File: config.mk
export PLATFORM = ihp-sg13g2
export DESIGN_NAME = or_logic_pipe
export DESIGN_NICKNAME = d
export VERILOG_FILES = /design/src/rtl/or_logic_pipe.sv
export SDC_FILE = /design/constraint.sdc
export NUM_CORES = 1
export LEC_CHECK = 0
export ABC_AREA = 1
export BUFFER_PORTS_ARGS = -buffer_cell sg13g2_buf_2
export CAP_MARGIN = 25
export CELL_PAD_IN_SITES_DETAIL_PLACEMENT = 0
export CELL_PAD_IN_SITES_GLOBAL_PLACEMENT = 2
export CORE_ASPECT_RATIO = 1.5
export CORE_UTILIZATION = 34
export CTS_CLUSTER_DIAMETER = 200
export CTS_CLUSTER_SIZE = 4
export DETAILED_ROUTE_END_ITERATION = 16
export GPL_TIMING_DRIVEN = 1
export HOLD_SLACK_MARGIN = 0.12
export PLACE_DENSITY = 0.94
export SLEW_MARGIN = 20
export SYNTH_ARGS = -nofsm -noshare
export SYNTH_HDL_FRONTEND = slang
export SYNTH_SLANG_ARGS = --single-unit
File: constraint.sdc
create_clock -name clk -period 1.05 [get_ports clk]
set_input_delay 0.315 -clock clk [delete_from_list [all_inputs] [get_ports clk]]
set_output_delay 0.315 -clock clk [all_outputs]
set_load 0.02 [all_outputs]
File: src/rtl/or_logic_pipe.sv
// Pipelined N-bit bitwise logic unit (OR/AND/XOR/NOR) with valid/ready handshakes on both sides.
// Optional LOGIC_FLAGS_EN adds zero/parity outputs carried alongside the result.
module or_logic_pipe #(
    parameter int WIDTH  = 32,
    parameter int STAGES = 2
) (
    input  logic             clk,
    input  logic             rst_n,
    input  logic [WIDTH-1:0] in1,
    input  logic [WIDTH-1:0] in2,
    input  logic [1:0]       op,
    input  logic             in_valid,
    output logic             in_ready,
    output logic [WIDTH-1:0] out,
    output logic             out_valid,
`ifdef LOGIC_FLAGS_EN
    output logic             zero,
    output logic             parity,
`endif
    input  logic             out_ready
);

    // Handshake: a transfer happens on an edge where valid && ready; a producer
    // seeing ready low must hold its payload, and valid never depends on ready.

`ifdef LOGIC_FLAGS_EN
    localparam int DW = WIDTH + 2;
`else
    localparam int DW = WIDTH;
`endif

    logic [WIDTH-1:0]  res;
    logic [DW-1:0]     ent;
    logic [STAGES-1:0] v;
    logic [STAGES-1:0] ld;
    logic [DW-1:0]     d [STAGES];

    always_comb begin
        case (op)
            2'b00:   res = in1 | in2;
            2'b01:   res = in1 & in2;
            2'b10:   res = in1 ^ in2;
            default: res = ~(in1 | in2);
        endcase
    end

`ifdef LOGIC_FLAGS_EN
    assign ent = {^res, ~|res, res};
`else
    assign ent = res;
`endif

    // A stage loads when it is empty or its occupant moves on; evaluated from
    // the output back so a drain ripples through the whole pipe in one cycle.
    always_comb begin
        logic nxt;
        nxt = out_ready;
        ld  = '0;
        for (int k = STAGES - 1; k >= 0; k--) begin
            ld[k] = !v[k] || nxt;
            nxt   = ld[k];
        end
    end

    assign in_ready = ld[0];

    always_ff @(posedge clk or negedge rst_n) begin
        if (!rst_n) begin
            v <= '0;
            for (int k = 0; k < STAGES; k++) begin
                d[k] <= '0;
            end
        end else begin
            if (ld[0]) begin
                v[0] <= in_valid;
                if (in_valid) begin
                    d[0] <= ent;
                end
            end
            for (int k = 1; k < STAGES; k++) begin
                if (ld[k]) begin
                    v[k] <= v[k-1];
                    if (v[k-1]) begin
                        d[k] <= d[k-1];
                    end
                end
            end
        end
    end

    assign out       = d[STAGES-1][WIDTH-1:0];
    assign out_valid = v[STAGES-1];

`ifdef LOGIC_FLAGS_EN
    assign zero   = d[STAGES-1][WIDTH];
    assign parity = d[STAGES-1][WIDTH+1];
`endif

endmodule

==> results of run 1 <==
## stage by stage
step	hold WS [ns]	TNS, ns	utilization (%)
after floorplan	0.265	-0.258	-
after global placement	0.279	-0.0439	40.1
after detailed placement	0.279	-0.791	40.1
after CTS	0.289	0	44.0
after global routing	0.306	-0.0736	45.1
final	0.284	0	45.1
## kinds of logic (layout without fill, tap and decap cells)
| kind of cell | Yosys count | in the layout | share of synthesized area [%] |
|---|---|---|---|
| AO/OA/AOI/OAI | 32 | 32 | 3.88 |
| AND/OR/NAND/NOR | 359 | 359 | 41.3 |
| buffers and inverters | 91 | 239 | 11.6 |
| flip-flops | 66 | 66 | 43.3 |
## synth_stat cells
cell type and instances:
inv_4 1, nor3_2 17, o21ai_1 32, nor2b_1 15, inv_2 1, buf_16 6
buf_2 11, inv_1 34, nand2_2 33, nor2b_2 17, nand3_1 33, dfrbpq_1 66
buf_4 2, nor3_1 15, buf_1 36, nor2_1 64, nand2_1 165
## area by class of cell
cell class              instances  share of cell area, %
clock buffers                  17                   7.77
clock inverters                14                  0.790
inverters                      36                   2.18
multi-input cells             391                   36.1
flip-flops and latches         66                   33.6
repair buffers                172                   19.6
## flip-flops by register name (all words and copies together) (netlist names)
name and cells:
d 32, out 32, v 2
## how the worst max path moves through the flow
stage / from / end / slack [ns] / depth (start not counted)
finish: v[1]$_DFFE_PN0P_ / out_valid / 0.002 / 3
global route: v[1]$_DFFE_PN0P_ / out_valid / -0.03 / 3
global placement: out_ready / d[49]$_DFFE_PN0P_ / -0.01 / 8
floorplan: out_ready / d[32]$_DFFE_PN0P_ / -0.01 / 7
detailed placement: out_ready / d[49]$_DFFE_PN0P_ / -0.07 / 8
CTS: v[0]$_DFFE_PN0P_ / in_ready / 0.01 / 2
## report_power, final
group          total [mW]  switching (mW)  internal (mW)
clock network        3.22           0.904           2.32
registers            4.37           0.200           4.17
logic                1.83           0.999          0.832
total                9.42            2.10           7.32
## critical path: cells and delay by family, from the launching register on
kind	cells	cell delay [ns]
DFF	1	0.18
buffers and inverters	3	0.26
## metal layers
layer   share of wire [%]  track usage (%)  vias up
Metal1                  -                -     2012
Metal2                 59             15.5     1509
Metal3                 39             8.88       35
Metal4                1.6           0.0781        2
Metal5              0.014                0        -
## what timing repair did
item / CTS / global route
setup buffers: 2 / 8
hold buffers: 0 / 0
endpoints found under the setup margin: 1 / 20
gates resized for setup: 1 / 21
pin swaps: 1 / 8
==> metrics.yaml, run 1 <==
timing:
  worst_pin_slew_ns: 0.172
  fanout_violations: 1
  finalHoldViolations: 0
  period_minus_slack_ns: 1.05
  setup_violations: 0
  max_freq_ghz: 0.954
  relSlewSlack_pct: 93.1
  worst_slack_ns: 0.00194
  rsz0062_at_grt: "true"
  fin_skew_ns: 0.00357
  slew_viol_final: 0
  period_share_pct: 99.8
pwr:
  powerDensity_mw_per_mm2: 977
  peakVddDrop_uv: 12000
  design_power_total_mw: 9.42
  p_leak_nw: 803
drt:
  viasPerCell: 5.11
  drc: 0
  vias: 3558
  dr_wl_metal4_um: 231
  metal2_length_mm: 8.73
  dr.pass1.iters: 4
  wl_metal3_mm: 5.75
  ant_nets: 0
  wl_per_cell_um: 21.1
  wl_mm: 14.7
  drt-initial-drc-count: 126
floorplan:
  taps: 0
  die_h_um: 217
  start_util_pct: 34.9
  rows: 47
  coreArea_sq_mm: 0.0214
  die_area_sq_mm: 0.0338
  ios: 104
  die_w_um: 156
critical_path:
  r2r_setup_slack_ns: 0.07
  end_kind: "output pin"
  reg2reg_depth: 8
  crit_top_cell: "buf_1"
  cp-start-kind: "flop"
  worstPathArrival_ns: 0.73
  cp_cell_sequence: "buf_1 > buf_1 > buf_2"
  regToRegStartpoint: "v[0]$_DFFE_PN0P_"
  reg2reg_to: "d[41]$_DFFE_PN0P_"
  cpPeakStageDelay_ns: 0.18
  critPathRequiredTime_ns: 0.73
  slowest_stage: "dfrbpq_2"
  critPathMaxFanout: 2
  criticalPathCategory: "flop to output pin"
hold_path:
  hold_end: "out[19]$_DFFE_PN0P_"
  hp-start: "out[19]$_DFFE_PN0P_"
  hold_path.class: "flop to flop"
  hold_path_depth: 2
flow_run:
  drv_cap: 0
outcome:
  status: "complete, but fails checks"
  violations: "max-fanout violations"
global_routing:
  grt_max_degree: 17
  overflow: 0
  track_usage_pct: 5.95
  antenna_found_initial: 0
  grt_pass1_wl_mm: 22.7
  grt_pass1_vias: 3645
cells_and_area:
  multi_input_comb_area_sq_mm: 0.00348
  syn_to_final_growth_pct: 29.0
  num-fill-cells: 1321
  drive_above_1_share_pct: 36.1
  seqCellArea_sq_mm: 0.00324
  nets: 754
  stdcell_count: 696
  final_area_sq_mm: 0.00965
  diodes: 0
  layout_commonest_cell: "nand2_1"
  final_cell_mix: "165 x nand2_1, 114 x buf_2, 64 x nor2_1, 64 x dfrbpq_1, 48 x inv_1"
clocking:
  cts_root_buffer: "buf_8"
  clockBufferDepth: 2
  worstSkewPairLatency_ns: 0.29
  numCtsBuffers: 17
  tritoncts: "done"
  clk_pin_slew_worst_paths_ns: 0.03
  cts_sinks: 66
  h-tree-depth: 4
synth:
  yosys.area.top_type_share_pct: 43.3
  synth_warnings: 1
  ys_seq_area_share_pct: 43.3
  syn_area_per_cell_sq_um: 13.6
  yosysTopAreaCell: "dfrbpq_1"
  ys_ff_latch: 66
  synth_area_leaders: "dfrbpq_1 43%, nand2_1 16%, nor2_1 6.2%"
  ys_types: 17
  synthesis.area_sq_mm: 0.00748
  syn_inst: 548
  syn-num-nets: 618
placement:
  preCtsSetupSlack_ns: -0.0726
  hpwlAfterDp_mm: 11.9
  dp.cells: 656
  gp_congestion: 0.525
  dpl_cell_area_sq_mm: 0.00859
  port_buffers: 103
Note: power is estimated with default switching activity, not from simulation.
==> inputs of run 2 (changes only) <==
==> constraint.sdc (replaced) <==
create_clock -name clk -period 1.1 [get_ports clk]
set_input_delay 0.33 -clock clk [delete_from_list [all_inputs] [get_ports clk]]
set_output_delay 0.33 -clock clk [all_outputs]
set_load 0.02 [all_outputs]
==> run 2 against run 1 <==
The flow finishes with violations (max-fanout violations, negative setup slack). Non-clock buffer count is 8 lower. Combinational power is 7% lower. Core utilization is 1.3 points lower. Highest routed layer is now Metal4. Flip-flop and latch count stayed put. Register-to-register slack hardly changed. Largest power group unchanged. Sequential power is 4.8% lower. Via count is 0.76% lower.
==> metrics.yaml, run 2 (synthesized netlist as in run 1, its figures left out) <==
outcome:
  status: "complete, but fails checks"
  violations: "max-fanout violations, negative setup slack"
timing:
  period_minus_slack_ns: 1.12
  setup_violations: 1
  worst_slack_ns: -0.0172
  relSlewSlack_pct: 92.2
  rsz0062_at_grt: "true"
  fin_skew_ns: 0.00619
  slew_viol_final: 0
  whs_ns: 0.255
  setup-tns-final_ns: -0.0172
  fanout_violations: 1
  max_freq_ghz: 0.895
  finalHoldViolations: 0
  worst_pin_slew_ns: 0.195
  period_share_pct: 102
critical_path:
  r2r_setup_slack_ns: 0.07
  cp_cell_sequence: "nand3_1 > buf_4 > buf_8"
  regToRegStartpoint: "v[1]$_DFFE_PN0P_"
  critPathLaunch: "v[1]$_DFFE_PN0P_"
  path_buf_inv: 2
  path_delay_family: "buffers and inverters"
  cp-start-kind: "flop"
  reg2reg_depth: 7
  criticalPathCategory: "flop to output pin"
  critPathMaxFanout: 2
  reg2reg_to: "out[19]$_DFFE_PN0P_"
  critPathRequiredTime_ns: 0.77
  end_kind: "output pin"
  slowest_stage: "dfrbpq_2"
  cpPeakStageDelay_ns: 0.18
  worstPathArrival_ns: 0.79
clocking:
  cts_sinks: 66
  tritoncts: "done"
  clockBufferDepth: 2
  h-tree-depth: 4
  numCtsBuffers: 17
  clk_pin_slew_worst_paths_ns: 0.03
  cts_root_buffer: "buf_8"
  worstSkewPairLatency_ns: 0.29
pwr:
  p_clk_share_pct: 34.5
  p_leak_nw: 805
  combPwrFrac_pct: 19.0
  swShare_pct: 22.3
  seqPwrFrac_pct: 46.5
  p_sw_mw: 2.00
  powerDensity_mw_per_mm2: 955
  p_int_mw: 6.95
  peakVddDrop_uv: 36200
cells_and_area:
  drive_above_1_share_pct: 33.3
  utilization_pct: 43.8
  multi_input_comb_area_sq_mm: 0.00338
  layout_commonest_cell: "nand2_1"
  num-fill-cells: 1390
  diodes: 0
  syn_to_final_growth_pct: 25.3
  final_cell_mix: "165 x nand2_1, 119 x buf_2, 65 x dfrbpq_1, 64 x nor2_1, 48 x inv_1"
  nets: 746
  final_area_sq_mm: 0.00937
  seqCellArea_sq_mm: 0.00324
hold_path:
  hold_end: "v[1]$_DFFE_PN0P_"
  hold_path_depth: 4
  hold_path.class: "input port to flop"
  hp-start: "out_ready"
drt:
  dr.pass1.iters: 5
  vias: 3531
  ant_nets: 0
  drc: 0
  wl_mm: 14.9
  drt-initial-drc-count: 88
  viasPerCell: 5.13
  wl_per_cell_um: 21.7
floorplan:
  ios: 104
  die_w_um: 156
  die_h_um: 217
  coreArea_sq_mm: 0.0214
  die_area_sq_mm: 0.0338
  taps: 0
  start_util_pct: 34.9
  rows: 47
global_routing:
  overflow: 0
  grt_max_degree: 17
  antenna_found_initial: 0
  track_usage_pct: 6.13
  grt_pass1_vias: 3610
  grt_pass1_wl_mm: 23.4
placement:
  port_buffers: 103
  gp_congestion: 0.521
  dpl_cell_area_sq_mm: 0.00849
  hpwlAfterDp_mm: 12.1
  preCtsSetupSlack_ns: -0.0536
flow_run:
  drv_cap: 0
[run 2: cell count changes in the layout (fill, tap and decap cells not counted), moves of 5 or more]
| cell | previous run | this run |
|---|---|---|
| buf_2 | 114 | 119 |
| buf_4 | 17 | 6 |
| nor3_1 | 1 | 15 |
| nor3_2 | 31 | 17 |
[run 2: cell type report]
cell class | count | area share (%)
multi-input cells | 391 | 36.0
repair buffers | 164 | 18.4
flip-flops and latches | 66 | 34.5
clock inverters | 14 | 0.813
clock buffers | 17 | 8.00
inverters | 36 | 2.17
[run 2: worst max-delay path by stage]
stage,end,depth (start not counted),slack [ns]
4_1_cts,in_ready,3,-0.04
2_1_floorplan,d[32]$_DFFE_PN0P_,7,0.02
5_1_grt,in_ready,3,-0.09
6_report,in_ready,3,-0.02
3_3_place_gp,in_ready,5,-0.02
3_5_place_dp,d[38]$_DFFE_PN0P_,7,-0.05
[run 2: what timing repair did]
item                       4_1_cts  5_1_grt
gates resized for setup          3        2
hold buffers                     0        0
setup buffers                    2        2
setup endpoints to repair        1        1
pin swaps                        1        1
hold endpoints to repair         0        0
[run 2: tightest hold or removal path, delay by kind of cell]
| family | cells | cell delay [ns] |
|---|---|---|
| buf+inv | 2 | 0.08 |
| simple gates | 2 | 0.09 |
[run 2: metal layers]
metal   global-route usage, %  wire length [um]  vias up  share of wire (%)
Metal5                      0                 0        -                  0
Metal4                      0                95        0               0.64
Metal3                   8.94              6110       29                 41
Metal2                   16.3              8720     1504                 58
Metal1                      -                 -     1998                  -
[run 2: through the flow]
stage | power [mW] | cells
2_1_floorplan | 5.29 | 548
3_3_place_gp | 5.85 | 653
3_5_place_dp | 5.90 | 653
4_1_cts | 9.04 | 686
5_1_grt | 9.33 | 688
6_report | 8.95 | 688
[run 2: power by group through the flow]
stage / Clock [mW] / Sequential (mW) / Combinational (mW)
final: 3.08 / 4.16 / 1.70
after global routing: 3.24 / 4.22 / 1.88
after CTS: 3.14 / 4.17 / 1.73
after detailed placement: 0 / 4.20 / 1.71
after global placement: 0 / 4.18 / 1.67
after floorplan: 0 / 4.11 / 1.18
==> inputs of run 3 (changes only) <==
--- a/config.mk
+++ b/config.mk
@@ -17,7 +17,7 @@
 export DETAILED_ROUTE_END_ITERATION = 16
 export GPL_TIMING_DRIVEN = 1
 export HOLD_SLACK_MARGIN = 0.12
-export PLACE_DENSITY = 0.94
+export PLACE_DENSITY = 0.8
 export SLEW_MARGIN = 20
 export SYNTH_ARGS = -nofsm -noshare
 export SYNTH_HDL_FRONTEND = slang
==> constraint.sdc (replaced) <==
create_clock -name clk -period 1.2 [get_ports clk]
set_input_delay 0.36 -clock clk [delete_from_list [all_inputs] [get_ports clk]]
set_output_delay 0.36 -clock clk [all_outputs]
set_load 0.02 [all_outputs]
==> run 3 against run 2 <==
The run ends with max-fanout violations unresolved. Routed wire length is 1.7% higher. Non-clock buffer count down 4. Flip-flop and latch count stayed put. First-iteration DRC count rose by 44%. Core utilization down 0.36 points. Clock power shrank 7.5%. Clock skew up 0.011 ns. Sequential power shrank 8.4%. Register-to-register slack gained 0.16 ns. Design area down 0.81%. Hold slack improved by 0.022 ns. Cell count shrank 0.58%.
==> metrics.yaml, run 3 (synthesized netlist as in run 1, its figures left out) <==
clocking:
  tritoncts: "done"
  clockBufferDepth: 2
  worstSkewPairLatency_ns: 0.30
  cts_sinks: 66
  cts_root_buffer: "buf_8"
  clk_pin_slew_worst_paths_ns: 0.03
  numCtsBuffers: 17
  h-tree-depth: 4
cells_and_area:
  final_cell_mix: "165 x nand2_1, 115 x buf_2, 65 x dfrbpq_1, 64 x nor2_1, 48 x inv_1"
  nets: 742
  num-fill-cells: 1376
  drive_above_1_share_pct: 32.5
  layout_commonest_cell: "nand2_1"
  final_area_sq_mm: 0.00929
  stdcell_count: 684
  seqCellArea_sq_mm: 0.00324
  syn_to_final_growth_pct: 24.3
  diodes: 0
  multi_input_comb_area_sq_mm: 0.00338
floorplan:
  start_util_pct: 34.9
  coreArea_sq_mm: 0.0214
  die_h_um: 217
  ios: 104
  die_area_sq_mm: 0.0338
  taps: 0
  rows: 47
  die_w_um: 156
critical_path:
  reg2reg_to: "d[48]$_DFFE_PN0P_"
  critPathMaxFanout: 3
  crit_cells: 2
  r2r_setup_slack_ns: 0.23
  regToRegStartpoint: "v[1]$_DFFE_PN0P_"
  end_kind: "output pin"
  worstPathArrival_ns: 0.75
  path_buf_inv: 1
  cp_cell_sequence: "nand3_1 > buf_2"
  criticalPathCategory: "flop to output pin"
  cp-start-kind: "flop"
  slowest_stage: "dfrbpq_2"
  path_delay_family: "flip-flops"
  cpPeakStageDelay_ns: 0.19
  reg2reg_depth: 7
  critPathRequiredTime_ns: 0.84
outcome:
  status: "complete, but fails checks"
  violations: "max-fanout violations"
timing:
  relSlewSlack_pct: 90.4
  max_freq_ghz: 0.902
  rsz0062_at_grt: "false"
  worst_pin_slew_ns: 0.240
  whs_ns: 0.276
  period_share_pct: 92.4
  setup_violations: 0
  period_minus_slack_ns: 1.11
  fanout_violations: 1
  finalHoldViolations: 0
  setup-tns-final_ns: 0
  slew_viol_final: 0
  fin_skew_ns: 0.0173
hold_path:
  hold_end: "v[1]$_DFFE_PN0P_"
  hold_path.class: "input port to flop"
  hold_path_depth: 4
  hp-start: "out_ready"
pwr:
  peakVddDrop_uv: 11700
  powerDensity_mw_per_mm2: 881
  p_leak_nw: 811
placement:
  gp_congestion: 0.548
  hpwlAfterDp_mm: 12.2
  dpl_cell_area_sq_mm: 0.00846
  dp.cells: 653
  port_buffers: 103
drt:
  dr.pass1.iters: 4
  wl_metal3_mm: 6.57
  ant_nets: 0
  viasPerCell: 5.14
  metal2_length_mm: 8.51
  wl_per_cell_um: 22.2
  vias: 3514
  drc: 0
  dr_wl_metal4_um: 95
  drt-initial-drc-count: 127
  wl_mm: 15.2
global_routing:
  antenna_found_initial: 0
  overflow: 0
  grt_pass1_vias: 3695
  track_usage_pct: 6.28
  grt_max_degree: 17
  grt_pass1_wl_mm: 23.8
flow_run:
  drv_cap: 0
==> run 3: cell count changes in the layout (fill, tap and decap cells not counted) <==
| cell | delta |
|---|---|
| buf_1 | +3 |
| buf_2 | -4 |
| buf_4 | -1 |
| buf_8 | -2 |
==> run 3: how the worst max path moves through the flow <==
stage / from / slack (ns) / end
6_report: v[1]$_DFFE_PN0P_ / 0.09 / in_ready
5_1_grt: v[0]$_DFFE_PN0P_ / 0.01 / in_ready
4_1_cts: v[1]$_DFFE_PN0P_ / 0.02 / in_ready
3_5_place_dp: op[1] / 0.05 / d[61]$_DFFE_PN0P_
3_3_place_gp: op[1] / 0.06 / d[61]$_DFFE_PN0P_
2_1_floorplan: out_ready / 0.09 / d[32]$_DFFE_PN0P_
==> run 3: final cells by class <==
| class | count | share of cell area [%] |
|---|---|---|
| multi-input combinational | 391 | 36.3 |
| clock buffer | 17 | 8.06 |
| timing repair buffer | 160 | 17.8 |
| clock inverter | 14 | 0.820 |
| sequential | 66 | 34.8 |
| inverter | 36 | 2.19 |
==> run 3: repair_timing <==
action / 4_1_cts / 5_1_grt
resized for setup: 0 / 1
setup endpoints to repair: 0 / 1
setup buffers: 0 / 1
hold endpoints to repair: 0 / 0
hold buffers: 0 / 0
==> run 3: per-stage QoR <==
step / power [mW] / setup WS, ns / util [%]
after global routing: 8.56 / 0.0148 / 43.4
final: 8.19 / 0.0916 / 43.4
after CTS: 8.29 / 0.0167 / 43.4
after global placement: 5.36 / 0.0557 / 39.5
after detailed placement: 5.39 / 0.0454 / 39.5
after floorplan: 4.85 / 0.0884 / -
==> run 3: per-layer routing <==
metal	vias up	track usage [%]	share of wire, %
Metal2	1503	15.9	56
Metal4	0	0	0.63
Metal5	-	0	0
Metal1	1996	-	-
Metal3	15	9.78	43
==> run 3: power breakdown <==
| group | switching, mW | internal (mW) |
|---|---|---|
| clock | 0.819 | 2.03 |
| combinational | 0.859 | 0.669 |
| sequential | 0.164 | 3.65 |
==> run 3: worst reg2reg max path: cells and delay by family (launching register included) <==
kind	cells	stage delay [ns]
DFF	1	0.19
buffers and inverters	3	0.35
and+or+nand+nor	4	0.31
